## src/rtl/iq_filter_seq_if.sv

```systemverilog
// Bus bundle between the IQ filter sequencer, the ADC front end and the I/Q filter pair.
// slave = sequencer view, master = environment (ADC + filters) view.
interface iq_filter_seq_if #(
   parameter int DATA_W = 5
);
   logic              adc_valid;
   logic [DATA_W-1:0] adc_i;
   logic [DATA_W-1:0] adc_q;
   logic              adc_ready;
   logic              filt_in_valid;
   logic [DATA_W-1:0] filt_in_i;
   logic [DATA_W-1:0] filt_in_q;
   logic              filt_out_valid_i;
   logic              filt_out_valid_q;
   logic [DATA_W-1:0] filt_out_i;
   logic [DATA_W-1:0] filt_out_q;
   logic              iq_valid;
   logic [DATA_W-1:0] iq_i;
   logic [DATA_W-1:0] iq_q;

   modport slave (
      input  adc_valid, adc_i, adc_q,
      output adc_ready,
      output filt_in_valid, filt_in_i, filt_in_q,
      input  filt_out_valid_i, filt_out_valid_q, filt_out_i, filt_out_q,
      output iq_valid, iq_i, iq_q
   );

   modport master (
      output adc_valid, adc_i, adc_q,
      input  adc_ready,
      input  filt_in_valid, filt_in_i, filt_in_q,
      output filt_out_valid_i, filt_out_valid_q, filt_out_i, filt_out_q,
      input  iq_valid, iq_i, iq_q
   );
endinterface

```

## src/rtl/iq_filter_seq.sv

```systemverilog
// I/Q channel-filter sequencer: buffers ADC pairs, issues them on a fixed slot cadence
// to both filters and re-pairs the two filter outputs, flagging I/Q desync.
module iq_filter_seq #(
   parameter int DATA_W       = 5,
   parameter int FIFO_DEPTH   = 4,
   parameter int FRAME_LEN    = 5,
   parameter int ACTIVE_SLOTS = 4,
   parameter int SKEW_MAX     = 3
) (
   input  logic                clk,
   input  logic                resetn,
   input  logic                enable,
   input  logic                err_clr,
   iq_filter_seq_if.slave      bus,
   output logic                sync_err,
   output logic                overflow,
   output logic [7:0]          underrun_cnt
);
   localparam int PTR_W  = (FIFO_DEPTH > 1) ? $clog2(FIFO_DEPTH) : 1;
   localparam int CNT_W  = $clog2(FIFO_DEPTH + 1);
   localparam int SLOT_W = $clog2(FRAME_LEN);
   localparam int SKEW_W = (SKEW_MAX > 1) ? $clog2(SKEW_MAX) : 1;

   typedef struct packed {
      logic [DATA_W-1:0] i;
      logic [DATA_W-1:0] q;
   } pair_t;

   typedef enum logic [1:0] {WAIT_BOTH, HAVE_I, HAVE_Q} pair_st_t;

   // ---------------- input FIFO + issue cadence ----------------
   pair_t             mem_q [FIFO_DEPTH];
   pair_t             mem_d [FIFO_DEPTH];
   logic [PTR_W-1:0]  wr_ptr_q, wr_ptr_d, rd_ptr_q, rd_ptr_d;
   logic [CNT_W-1:0]  count_q, count_d;
   logic [SLOT_W-1:0] slot_cnt_q, slot_cnt_d;
   logic              filt_in_valid_q, filt_in_valid_d;
   pair_t             filt_in_q, filt_in_d;
   logic              overflow_q, overflow_d;
   logic [7:0]        underrun_cnt_q, underrun_cnt_d;
   logic              full, empty, push, pop, slot_active, underrun;

   assign full        = (count_q == CNT_W'(FIFO_DEPTH));
   assign empty       = (count_q == '0);
   // Push is gated by full alone: a same-cycle pop never makes room for a push.
   assign push        = bus.adc_valid && !full;
   assign slot_active = enable && (slot_cnt_q < SLOT_W'(ACTIVE_SLOTS));
   assign pop         = slot_active && !empty;
   assign underrun    = slot_active && empty;

   always_comb begin
      mem_d           = mem_q;
      wr_ptr_d        = wr_ptr_q;
      rd_ptr_d        = rd_ptr_q;
      count_d         = count_q + CNT_W'(push) - CNT_W'(pop);
      slot_cnt_d      = '0;
      filt_in_valid_d = pop;
      filt_in_d       = filt_in_q;
      overflow_d      = overflow_q;
      underrun_cnt_d  = underrun_cnt_q;
      if (push) begin
         mem_d[wr_ptr_q] = '{i: bus.adc_i, q: bus.adc_q};
         wr_ptr_d        = wr_ptr_q + PTR_W'(1);
      end
      if (pop) begin
         filt_in_d = mem_q[rd_ptr_q];
         rd_ptr_d  = rd_ptr_q + PTR_W'(1);
      end
      if (enable && (slot_cnt_q != SLOT_W'(FRAME_LEN - 1)))
         slot_cnt_d = slot_cnt_q + SLOT_W'(1);
      // Clear first so a same-cycle set event takes precedence.
      if (err_clr) begin
         overflow_d     = 1'b0;
         underrun_cnt_d = '0;
      end
      if (bus.adc_valid && full) overflow_d = 1'b1;
      if (underrun && (underrun_cnt_d != 8'hFF)) underrun_cnt_d = underrun_cnt_d + 8'd1;
   end

   always_ff @(posedge clk or negedge resetn) begin
      if (!resetn) begin
         for (int k = 0; k < FIFO_DEPTH; k++) mem_q[k] <= '0;
         wr_ptr_q        <= '0;
         rd_ptr_q        <= '0;
         count_q         <= '0;
         slot_cnt_q      <= '0;
         filt_in_valid_q <= 1'b0;
         filt_in_q       <= '0;
         overflow_q      <= 1'b0;
         underrun_cnt_q  <= '0;
      end else begin
         mem_q           <= mem_d;
         wr_ptr_q        <= wr_ptr_d;
         rd_ptr_q        <= rd_ptr_d;
         count_q         <= count_d;
         slot_cnt_q      <= slot_cnt_d;
         filt_in_valid_q <= filt_in_valid_d;
         filt_in_q       <= filt_in_d;
         overflow_q      <= overflow_d;
         underrun_cnt_q  <= underrun_cnt_d;
      end
   end

   // ---------------- output re-pairing FSM ----------------
   pair_st_t          st_q, st_d;
   logic [DATA_W-1:0] hold_q, hold_d;
   logic [SKEW_W-1:0] skew_q, skew_d;
   logic              iq_valid_q, iq_valid_d;
   pair_t             iq_q, iq_d;
   logic              sync_err_q, sync_err_d;
   logic              sync_set;
   logic              vi, vq;

   assign vi = bus.filt_out_valid_i;
   assign vq = bus.filt_out_valid_q;

   always_comb begin
      st_d       = st_q;
      hold_d     = hold_q;
      skew_d     = skew_q;
      iq_valid_d = 1'b0;
      iq_d       = iq_q;
      sync_set   = 1'b0;
      case (st_q)
         WAIT_BOTH: begin
            if (vi && vq) begin
               iq_valid_d = 1'b1;
               iq_d       = '{i: bus.filt_out_i, q: bus.filt_out_q};
            end else if (vi) begin
               hold_d = bus.filt_out_i;
               skew_d = '0;
               st_d   = HAVE_I;
            end else if (vq) begin
               hold_d = bus.filt_out_q;
               skew_d = '0;
               st_d   = HAVE_Q;
            end
         end
         HAVE_I: begin
            if (vi) begin
               // A second I before its Q: the older I is orphaned.
               sync_set = 1'b1;
               if (vq) begin
                  iq_valid_d = 1'b1;
                  iq_d       = '{i: bus.filt_out_i, q: bus.filt_out_q};
                  st_d       = WAIT_BOTH;
               end else begin
                  hold_d = bus.filt_out_i;
                  skew_d = '0;
               end
            end else if (vq) begin
               iq_valid_d = 1'b1;
               iq_d       = '{i: hold_q, q: bus.filt_out_q};
               st_d       = WAIT_BOTH;
            end else if (skew_q == SKEW_W'(SKEW_MAX - 1)) begin
               sync_set = 1'b1;
               st_d     = WAIT_BOTH;
            end else begin
               skew_d = skew_q + SKEW_W'(1);
            end
         end
         HAVE_Q: begin
            if (vq) begin
               sync_set = 1'b1;
               if (vi) begin
                  iq_valid_d = 1'b1;
                  iq_d       = '{i: bus.filt_out_i, q: bus.filt_out_q};
                  st_d       = WAIT_BOTH;
               end else begin
                  hold_d = bus.filt_out_q;
                  skew_d = '0;
               end
            end else if (vi) begin
               iq_valid_d = 1'b1;
               iq_d       = '{i: bus.filt_out_i, q: hold_q};
               st_d       = WAIT_BOTH;
            end else if (skew_q == SKEW_W'(SKEW_MAX - 1)) begin
               sync_set = 1'b1;
               st_d     = WAIT_BOTH;
            end else begin
               skew_d = skew_q + SKEW_W'(1);
            end
         end
         default: st_d = WAIT_BOTH;
      endcase
      sync_err_d = sync_set ? 1'b1 : (err_clr ? 1'b0 : sync_err_q);
   end

   always_ff @(posedge clk or negedge resetn) begin
      if (!resetn) begin
         st_q       <= WAIT_BOTH;
         hold_q     <= '0;
         skew_q     <= '0;
         iq_valid_q <= 1'b0;
         iq_q       <= '0;
         sync_err_q <= 1'b0;
      end else begin
         st_q       <= st_d;
         hold_q     <= hold_d;
         skew_q     <= skew_d;
         iq_valid_q <= iq_valid_d;
         iq_q       <= iq_d;
         sync_err_q <= sync_err_d;
      end
   end

   assign bus.adc_ready     = !full;
   assign bus.filt_in_valid = filt_in_valid_q;
   assign bus.filt_in_i     = filt_in_q.i;
   assign bus.filt_in_q     = filt_in_q.q;
   assign bus.iq_valid      = iq_valid_q;
   assign bus.iq_i          = iq_q.i;
   assign bus.iq_q          = iq_q.q;
   assign sync_err          = sync_err_q;
   assign overflow          = overflow_q;
   assign underrun_cnt      = underrun_cnt_q;
endmodule

```

## src/flat_wrapper.sv

```systemverilog
// flat-port wrapper written by rule: the top's interface ports become plain ports
module iq_filter_seq_flat 
#(
   parameter int DATA_W       = 5,
   parameter int FIFO_DEPTH   = 4,
   parameter int FRAME_LEN    = 5,
   parameter int ACTIVE_SLOTS = 4,
   parameter int SKEW_MAX     = 3
)
  (clk, resetn, enable, err_clr, sync_err, overflow, underrun_cnt, bus_adc_valid, bus_adc_i, bus_adc_q, bus_adc_ready, bus_filt_in_valid, bus_filt_in_i, bus_filt_in_q, bus_filt_out_valid_i, bus_filt_out_valid_q, bus_filt_out_i, bus_filt_out_q, bus_iq_valid, bus_iq_i, bus_iq_q);
  iq_filter_seq_if #(.DATA_W(DATA_W)) bus_i ();
  input  logic clk;
  input  logic resetn;
  input  logic enable;
  input  logic err_clr;
  output logic sync_err;
  output logic overflow;
  output logic [7:0] underrun_cnt;
  input wire logic [$bits(bus_i.adc_valid)-1:0] bus_adc_valid;
  input wire logic [$bits(bus_i.adc_i)-1:0] bus_adc_i;
  input wire logic [$bits(bus_i.adc_q)-1:0] bus_adc_q;
  output wire logic [$bits(bus_i.adc_ready)-1:0] bus_adc_ready;
  output wire logic [$bits(bus_i.filt_in_valid)-1:0] bus_filt_in_valid;
  output wire logic [$bits(bus_i.filt_in_i)-1:0] bus_filt_in_i;
  output wire logic [$bits(bus_i.filt_in_q)-1:0] bus_filt_in_q;
  input wire logic [$bits(bus_i.filt_out_valid_i)-1:0] bus_filt_out_valid_i;
  input wire logic [$bits(bus_i.filt_out_valid_q)-1:0] bus_filt_out_valid_q;
  input wire logic [$bits(bus_i.filt_out_i)-1:0] bus_filt_out_i;
  input wire logic [$bits(bus_i.filt_out_q)-1:0] bus_filt_out_q;
  output wire logic [$bits(bus_i.iq_valid)-1:0] bus_iq_valid;
  output wire logic [$bits(bus_i.iq_i)-1:0] bus_iq_i;
  output wire logic [$bits(bus_i.iq_q)-1:0] bus_iq_q;
  assign bus_i.adc_valid = bus_adc_valid;
  assign bus_i.adc_i = bus_adc_i;
  assign bus_i.adc_q = bus_adc_q;
  assign bus_adc_ready = bus_i.adc_ready;
  assign bus_filt_in_valid = bus_i.filt_in_valid;
  assign bus_filt_in_i = bus_i.filt_in_i;
  assign bus_filt_in_q = bus_i.filt_in_q;
  assign bus_i.filt_out_valid_i = bus_filt_out_valid_i;
  assign bus_i.filt_out_valid_q = bus_filt_out_valid_q;
  assign bus_i.filt_out_i = bus_filt_out_i;
  assign bus_i.filt_out_q = bus_filt_out_q;
  assign bus_iq_valid = bus_i.iq_valid;
  assign bus_iq_i = bus_i.iq_i;
  assign bus_iq_q = bus_i.iq_q;
  iq_filter_seq #(.DATA_W(DATA_W), .FIFO_DEPTH(FIFO_DEPTH), .FRAME_LEN(FRAME_LEN), .ACTIVE_SLOTS(ACTIVE_SLOTS), .SKEW_MAX(SKEW_MAX)) u_core (.clk(clk), .resetn(resetn), .enable(enable), .err_clr(err_clr), .bus(bus_i), .sync_err(sync_err), .overflow(overflow), .underrun_cnt(underrun_cnt));
endmodule
```

## config.mk

```make
export PLATFORM = ihp-sg13g2
export DESIGN_NAME = iq_filter_seq_flat
export DESIGN_NICKNAME = d
export VERILOG_FILES = /design/src/rtl/iq_filter_seq_if.sv /design/src/rtl/iq_filter_seq.sv /design/src/flat_wrapper.sv
export SDC_FILE = /design/constraint.sdc
export NUM_CORES = 1
export LEC_CHECK = 0
export ABC_AREA = 1
export BUFFER_PORTS_ARGS = -buffer_cell sg13g2_buf_2
export CORE_UTILIZATION = 42
export CTS_CLUSTER_DIAMETER = 80
export DETAILED_ROUTE_END_ITERATION = 12
export SYNTH_ARGS = -nofsm -noshare
export SYNTH_HDL_FRONTEND = slang
export SYNTH_SLANG_ARGS = --single-unit
```

## constraint.sdc

```tcl
create_clock -name clk -period 1.2 [get_ports clk]
set_input_delay 0.24 -clock clk [delete_from_list [all_inputs] [get_ports clk]]
set_output_delay 0.24 -clock clk [all_outputs]
set_load 0.05 [all_outputs]
```

==> flow_summary.toml, run 1 <==
[status]
run_status = "finished, violations left"
failed_checks = "max-fanout violations"

[timing]
max_freq_mhz = 901
finalMaxSlewViolations = 0
rsz0062_at_grt = "false"
finClkSkew_ns = 0.00389
timing.hold.ws_ns = 0.101
drv_fanout = 1
max-slew-margin-rel = 0.895
period_share = 0.925
fin_crit_ns = 1.11
tns_ns = 0
tightest_slew_ns = 0.264
finalSetupViolCount = 0
hold_viol = 0

[place]
dp_hpwl_um = 10700
portBuffers = 59
gp_congestion = 0.518

[global_routing]
grt_max_degree = 17
grt_pass1_wl_um = 21800
grt_usage = 0.0655
grt_pass1_vias = 3635
antenna_found_initial = 0
grt_overflow_total = 0

[synth]
synthCells = 474
ys_warn_count = 1
seq_area_frac_synth = 0.575
synth_compound_area_frac = 0.169
netlist-cell-type-count = 25
syn_avg_cell_area_um2 = 16.4
ys_ff_latch = 91
synth-main-ff-cell = "dfrbpq_1"
synthMuxAreaShare = 0.0234
syn_area_mm2 = 0.00776
synth_xor_area_frac = 0.0168
synth_nets = 501
synth_comb_area_leader = "compound AO/OA/AOI/OAI gates"
synthSimpleGateAreaFrac = 0.143

[worst_setup_path]
critPathCaptureType = "primary output"
cp.required_ns = 0.96
crit_fanout = 4
critPathKind = "register to primary output"
critPathArrivalTime_ns = 0.87
critPathLaunchType = "register"

[clocking]
cts.sinks = 91
cts_tree = "built"
ctsResizeCount = 0
cts.clk_slew.worst_paths_ns = 0.03
cts-root-buf = "buf_4"
ctsHtreeMaxLevel = 4
cts.path.max_buffers = 2
clk_latency_ns = 0.33
cts_made_buffers = 17

[layout]
drive_gt1_frac = 0.210
final_cell_mix = "o21ai_1, dfrbpq_1, nand2_1"
antenna_cells = 0
final.fill_count = 998
utilization = 0.509
syn2layout_area_growth_pct = 17.6
final_common_cell = "o21ai_1"
finalNetCount = 620

[drt]
drt-metal2-wl_um = 7190
via_count = 3535
drtIter0Drc = 136
viasPerCell = 5.93
metal4_length_um = 307
drc = 0
ant_nets = 0
metal3_length_um = 6130
routed_wl_um = 13600
drt_pre_antenna_iters = 4
wl_per_cell_um = 22.9

[floorplanning]
num_rows = 35
die_area_mm2 = 0.0292
ios = 60
die_y_um = 171
n_tap_cell = 0
start_util = 0.433
die_w_um = 171
fp.coreArea_mm2 = 0.0179

[worst_hold_path]
holdCritPathClass = "input pin to register"

[power_and_ir_drop]
leakagePower_nw = 605
ir_drop_mv = 98.5
total_power_w = 0.0118
power_density_mw_per_mm2 = 1290

[flow_run]
max_cap_viol_count = 0
[sequential cells by signal, summed over array words and instances, names as in the netlist, 2 cells and up]
name and count:
u_core.bus.filt_in_i 5, u_core.bus.iq_q 5, u_core.count_q 3, u_core.st_q 2
u_core.slot_cnt_q 3, u_core.skew_q 2, u_core.rd_ptr_q 2, u_core.wr_ptr_q 2
u_core.bus.filt_in_q 5, u_core.bus.iq_i 5, u_core.mem_q 40, u_core.hold_q 5
u_core.underrun_cnt 8
[worst max-delay path: stages, from the launching register on]
cell and delay, ns:
dfrbpq_1 0.21, nor2_2 0.09, nand2_2 0.08, buf_2 0.15
[where the power goes]
part	total, W	switching, W	internal, W
clock network	0.00177	0.000756	0.00102
registers	0.00638	0.000460	0.00592
logic	0.00363	0.00228	0.00135
total	0.0118	0.00349	0.00829
[area by class of cell]
type	count	area, um^2	area share
Clock inverter	5	27.2	0.00298
Multi-Input combinational cell	296	2730	0.300
Timing Repair Buffer	118	1110	0.122
Sequential cell	91	4460	0.489
Inverter	69	397	0.0436
Clock buffer	17	392	0.0430
[per-layer routing]
layer   vias up  global-route usage  share of wire
Metal2     1592               0.163           0.53
Metal3       76               0.105           0.45
Metal4        0                   0          0.023
Metal5        -                   0              0
Metal1     1867                   -              -
[stage by stage]
step | std cells | instance area, um^2 | setup WS (ns)
after floorplan | 474 | 7760 | 0.206
after global placement | 571 | 8670 | 0.127
after detailed placement | 571 | 8670 | 0.0643
after CTS | 593 | 9090 | 0.0754
after global routing | 596 | 9120 | 0.0208
final | 596 | 9120 | 0.0900
[worst paths after layout]
path	from	to	slack [ns]	depth (start not counted)
setup reg to reg	u_core.count_q[1]	u_core.mem_q[39]	0.14	7
max in group asynchronous	resetn	u_core.bus.iq_valid	0.69	3
min in group asynchronous	resetn	u_core.hold_q[4]	0.14	1
hold / removal	err_clr	u_core.sync_err	0.10	2
hold reg to reg	u_core.slot_cnt_q[0]	u_core.slot_cnt_q[0]	0.27	1
setup / recovery	u_core.count_q[1]	bus_adc_ready	0.09	3
[timing repair]
action	in CTS	in global routing
hold buffers	0	0
endpoints found under the setup margin	0	1
setup buffers	0	3
[synth_stat cells, types with 5 or more instances]
master / instances / area, um^2
dfrbpq_1: 91 / 4460
a22oi_1: 13 / 141
inv_2: 6 / 43.5
nand2_1: 73 / 530
buf_1: 6 / 43.5
inv_1: 61 / 332
o21ai_1: 97 / 880
a21oi_1: 27 / 245
nor2_1: 24 / 174
mux2_1: 10 / 181
xnor2_1: 5 / 72.6
buf_2: 9 / 81.6
nand3_1: 14 / 127
nor2_2: 6 / 65.3
nand2_2: 6 / 65.3
[logic make-up (layout without fill, tap and decap cells)]
kind of cell / Yosys count / after routing
and+or+nand+nor: 137 / 137
xor gates and xnor gates: 9 / 9
buffers and inverters: 87 / 209
DFF: 91 / 91
AOI/OAI and AO/OA: 140 / 140
muxes: 10 / 10
Power figures use the tool's default switching activity.
==> run 2, diff against run 1 <==
--- a/config.mk
+++ b/config.mk
@@ -10,6 +10,7 @@
 export CORE_UTILIZATION = 42
 export CTS_CLUSTER_DIAMETER = 80
 export DETAILED_ROUTE_END_ITERATION = 12
+export GPL_ROUTABILITY_DRIVEN = 0
 export SYNTH_ARGS = -nofsm -noshare
 export SYNTH_HDL_FRONTEND = slang
 export SYNTH_SLANG_ARGS = --single-unit
==> constraint.sdc (replaced) <==
create_clock -name clk -period 1.3 [get_ports clk]
set_input_delay 0.26 -clock clk [delete_from_list [all_inputs] [get_ports clk]]
set_output_delay 0.26 -clock clk [all_outputs]
set_load 0.05 [all_outputs]
==> flow_summary.toml, run 2 (same netlist as run 1, synthesis figures left out) <==
[status]
run_status = "finished, violations left"
failed_checks = "max-fanout violations"

[power_and_ir_drop]
p_sw_w = 0.00323
seqPwrFrac = 0.545
leakagePower_nw = 604
ir_drop_mv = 16.3
combPwrFrac = 0.302
p_clk_frac = 0.152
internal_power_w = 0.00757
power_density_mw_per_mm2 = 1200
switching_share = 0.299

[timing]
period_share = 0.891
postLayoutSetupSlackWorst_ns = 0.141
fin_crit_ns = 1.16
drv_fanout = 1
finalMaxSlewViolations = 0
rsz0062_at_grt = "false"
finalSetupViolCount = 0
tightest_slew_ns = 0.335
tns_ns = 0
hold_viol = 0
finClkSkew_ns = 0.00780
max_freq_mhz = 863
max-slew-margin-rel = 0.866

[place]
dp_slack_ns = 0.125
portBuffers = 59
dp_hpwl_um = 10400

[worst_setup_path]
critical-path-max-stage-delay_ns = 0.29
crit_fanout = 8
critPathLaunchType = "register"
critPathTopFamily = "simple AND/OR/NAND/NOR gates"
slowest_stage = "nand3_1"
critPathArrivalTime_ns = 1.37
cp.required_ns = 1.51
path_cells = "nor2_2 > nand2_2 > nand2_2 > inv_2 > nand3_1 > buf_1 > o21ai_1"
critical_path.most_common_cell = "nand2_2"
worst-path-buf-inv = 2
critPathCaptureType = "register"
critPathKind = "register to register"

[drt]
routed_wl_um = 13500
metal4_length_um = 186
drtIter0Drc = 122
via_count = 3442
viasPerCell = 5.85
drt_pre_antenna_iters = 4
drc = 0
metal3_length_um = 6050
wl_per_cell_um = 23.0
ant_nets = 0
drt-metal2-wl_um = 7300

[floorplanning]
num_rows = 35
die_w_um = 171
start_util = 0.433
die_y_um = 171
n_tap_cell = 0
die_area_mm2 = 0.0292
fp.coreArea_mm2 = 0.0179
ios = 60

[layout]
final_cell_mix = "o21ai_1, dfrbpq_1, nand2_1"
largest-register = "u_core.mem_q"
final.fill_count = 1046
final_common_cell = "o21ai_1"
antenna_cells = 0
finalNetCount = 612
utilization = 0.502
largest_register_ffs = 40
drive_gt1_frac = 0.197
syn2layout_area_growth_pct = 15.8

[clocking]
clk_latency_ns = 0.34
cts.clk_slew.worst_paths_ns = 0.04
cts.sinks = 91
ctsHtreeMaxLevel = 4
cts_made_buffers = 17
cts-root-buf = "buf_4"
cts.path.max_buffers = 2
hold_buffers = 0
cts_tree = "built"

[global_routing]
grt_pass1_wl_um = 21900
grt_max_degree = 17
grt_pass1_vias = 3585
grt_overflow_total = 0
grt_usage = 0.0655
antenna_found_initial = 0

[worst_hold_path]
holdCritPathClass = "input pin to register"

[flow_run]
max_cap_viol_count = 0
## run 2: changes by cell type in the layout (fill, tap and decap cells not counted)
cell,previous run,this run
buf_1,37,38
buf_2,71,67
buf_4,5,4
buf_8,22,18
## run 2: tightest hold or removal path, stage by stage
cell,delay [ns]
buf_2,0.06
inv_1,0.03
o21ai_1,0.06
## run 2: layout make-up
class                           count  area (um^2)  share of cell area
Clock buffer                       17          392              0.0436
Clock inverter                      5         27.2             0.00303
Inverter                           69          397              0.0442
Multi-Input combinational cell    296         2730               0.304
Sequential cell                    91         4460               0.496
Timing Repair Buffer              110          974               0.108
## run 2: through the flow
| step | total power (W) | hold slack (ns) | instance area (um^2) | cells |
|---|---|---|---|---|
| final | 0.0108 | 0.119 | 8980 | 588 |
| after global routing | 0.0114 | 0.0927 | 8980 | 588 |
| after CTS | 0.0109 | 0.103 | 8970 | 587 |
| after detailed placement | 0.00920 | 0.253 | 8550 | 565 |
| after global placement | 0.00910 | 0.249 | 8550 | 565 |
| after floorplan | 0.00820 | 0.239 | 7760 | 474 |
## run 2: path summary, 6_finish.rpt
check	startpoint	endpoint	slack, ns	cells after the start
worst max-delay path	u_core.count_q[1]	u_core.mem_q[20]	0.14	7
worst min-delay path	bus_adc_valid	u_core.overflow	0.12	3
worst max register to register	u_core.count_q[1]	u_core.mem_q[20]	0.14	7
worst min register to register	u_core.slot_cnt_q[0]	u_core.slot_cnt_q[0]	0.26	1
max in group asynchronous	resetn	u_core.mem_q[37]	0.74	3
min in group asynchronous	resetn	u_core.underrun_cnt[6]	0.18	1
## run 2: repair_timing
item | 4_1_cts | 5_1_grt
setup buffers | 0 | 1
gates resized for setup | 0 | 0
endpoints found under the setup margin | 0 | 1
hold endpoints to repair | 0 | 0
## run 2: power by group through the flow
| stage | clock network [W] | registers [W] | logic, W |
|---|---|---|---|
| 3_5_place_dp | 0 | 0.00594 | 0.00326 |
| 4_1_cts | 0.00170 | 0.00590 | 0.00328 |
| 2_1_floorplan | 0 | 0.00641 | 0.00180 |
| 6_report | 0.00165 | 0.00589 | 0.00327 |
| 3_3_place_gp | 0 | 0.00592 | 0.00319 |
| 5_1_grt | 0.00181 | 0.00599 | 0.00360 |
## run 2: metal layers
metal   global-route usage  up-vias  share of wire
Metal4                   0        0          0.014
Metal2               0.163     1547           0.54
Metal5                   0        -              0
Metal1                   -     1854              -
Metal3               0.105       41           0.45
==> run 3, diff against run 2 <==
--- a/config.mk
+++ b/config.mk
@@ -7,10 +7,12 @@
 export LEC_CHECK = 0
 export ABC_AREA = 1
 export BUFFER_PORTS_ARGS = -buffer_cell sg13g2_buf_2
-export CORE_UTILIZATION = 42
+export CORE_UTILIZATION = 45
+export CTS_BUF_LIST = sg13g2_buf_8
 export CTS_CLUSTER_DIAMETER = 80
 export DETAILED_ROUTE_END_ITERATION = 12
 export GPL_ROUTABILITY_DRIVEN = 0
+export PLACE_DENSITY = 0.66
 export SYNTH_ARGS = -nofsm -noshare
 export SYNTH_HDL_FRONTEND = slang
 export SYNTH_SLANG_ARGS = --single-unit
==> flow_summary.toml, run 3 (same netlist as run 1, synthesis figures left out) <==
[global_routing]
grt_usage = 0.0689
antenna_found_initial = 0
grt_overflow_total = 0
grt_max_degree = 17
grt_pass1_vias = 3568
grt_pass1_wl_um = 22000

[flow_run]
max_cap_viol_count = 0

[layout]
largest-register = "u_core.mem_q"
finalNetCount = 618
antenna_cells = 0
final_cells = 594
largest_register_ffs = 40
drive_gt1_frac = 0.192
final_common_cell = "o21ai_1"
final_cell_mix = "o21ai_1, dfrbpq_1, nand2_1"
syn2layout_area_growth_pct = 16.2

[clocking]
ctsResizeCount = 0
ctsHtreeMaxLevel = 4
cts.path.max_buffers = 2
cts_made_buffers = 17
cts.sinks = 91
cts.clk_slew.worst_paths_ns = 0.03
cts-root-buf = "buf_8"
clk_latency_ns = 0.23
cts_tree = "built"

[timing]
drv_fanout = 1
period_share = 0.873
rsz0062_at_grt = "false"
max-slew-margin-rel = 0.908
finalSetupViolCount = 0
finClkSkew_ns = 0.0108
hold_viol = 0
tightest_slew_ns = 0.231
max_freq_mhz = 881
fin_crit_ns = 1.13
tns_ns = 0
finalMaxSlewViolations = 0

[worst_setup_path]
critical_path.most_common_cell = "nand2_2"
r2r-end = "u_core.mem_q[0]"
path_cells = "nor2_2 > nand2_2 > nand2_2 > inv_2 > nand3_1 > buf_2 > buf_1 > nand2_1 > o21ai_1"
cp.required_ns = 1.39
critical-path-max-stage-delay_ns = 0.22
critPathKind = "register to register"
critPathArrivalTime_ns = 1.23
ff2ff_path_depth = 9
r2r_slack_ns = 0.17
critPathLaunchType = "register"
critPathCaptureType = "register"
timing.rr.start = "u_core.count_q[1]"
crit_start = "u_core.count_q[1]"
slowest_stage = "dfrbpq_1"
critPathCapture = "u_core.mem_q[0]"
crit_fanout = 8

[floorplanning]
die_area_mm2 = 0.0277
n_tap_cell = 0
die_w_um = 166
fp.coreArea_mm2 = 0.0168
num_rows = 34
start_util = 0.462
ios = 60
die_y_um = 166

[drt]
ant_nets = 0
metal4_length_um = 171
drc = 0
viasPerCell = 5.81
routed_wl_um = 13400
wl_per_cell_um = 22.6
drt_pre_antenna_iters = 4
metal3_length_um = 5900
drt-metal2-wl_um = 7330
drtIter0Drc = 210
via_count = 3452

[place]
dp_hpwl_um = 10300
portBuffers = 59
dp_cells = 567

[worst_hold_path]
holdCritPathClass = "input pin to register"

[power_and_ir_drop]
power_density_mw_per_mm2 = 1200
ir_drop_mv = 20.7
leakagePower_nw = 530

[status]
failed_checks = "max-fanout violations"
run_status = "finished, violations left"
-- run 3: final cells by class --
cell class                 instances  area (um^2)
fill                             969         7770
sequential                        91         4460
multi-input combinational        296         2730
timing repair buffer             116          994
clock buffer                      17          401
inverter                          69          397
clock inverter                     5         27.2
-- run 3: critical path: cells and delay by family, from the launching register on --
family,cells,cell delay [ns]
AO/OA/AOI/OAI,1,0.05
flip-flops,1,0.22
buffers and inverters,3,0.34
AND/OR/NAND/NOR,5,0.38
-- run 3: per-stage QoR --
stage | instance area (um^2) | hold slack [ns] | utilization | worst slack (ns) | power [W]
floorplan | 7760 | 0.239 | - | 0.306 | 0.00820
CTS | 8960 | 0.209 | 0.534 | 0.116 | 0.0108
global placement | 8530 | 0.256 | 0.508 | 0.151 | 0.00906
finish | 9010 | 0.221 | 0.537 | 0.165 | 0.0108
global route | 9010 | 0.198 | 0.537 | 0.0105 | 0.0114
detailed placement | 8530 | 0.259 | 0.508 | 0.134 | 0.00914
-- run 3: how the worst min path moves through the flow --
stage	start	slack (ns)	end	depth (start not counted)
2_1_floorplan	u_core.slot_cnt_q[0]	0.24	u_core.slot_cnt_q[0]	1
5_1_grt	bus_adc_valid	0.20	u_core.overflow	3
3_3_place_gp	u_core.slot_cnt_q[0]	0.26	u_core.slot_cnt_q[0]	1
4_1_cts	bus_adc_valid	0.21	u_core.overflow	3
6_report	bus_adc_valid	0.22	u_core.overflow	3
3_5_place_dp	u_core.slot_cnt_q[0]	0.26	u_core.slot_cnt_q[0]	1
-- run 3: what timing repair did --
| action | 4_1_cts | 5_1_grt |
|---|---|---|
| hold buffers | 0 | 0 |
| setup endpoints to repair | 0 | 8 |
| setup buffers | 0 | 5 |
| endpoints found under the hold margin | 0 | 0 |
-- run 3: where the power goes --
group          switching (W)  internal, W
Combinational        0.00206      0.00115
Sequential          0.000446      0.00547
Clock               0.000688     0.000963
-- run 3: metal layers --
metal | part of all wire | vias to the layer above | GRT usage
Metal1 | - | 1862 | -
Metal5 | 0 | - | 0
Metal2 | 0.55 | 1539 | 0.174
Metal3 | 0.44 | 51 | 0.109
Metal4 | 0.013 | 0 | 0
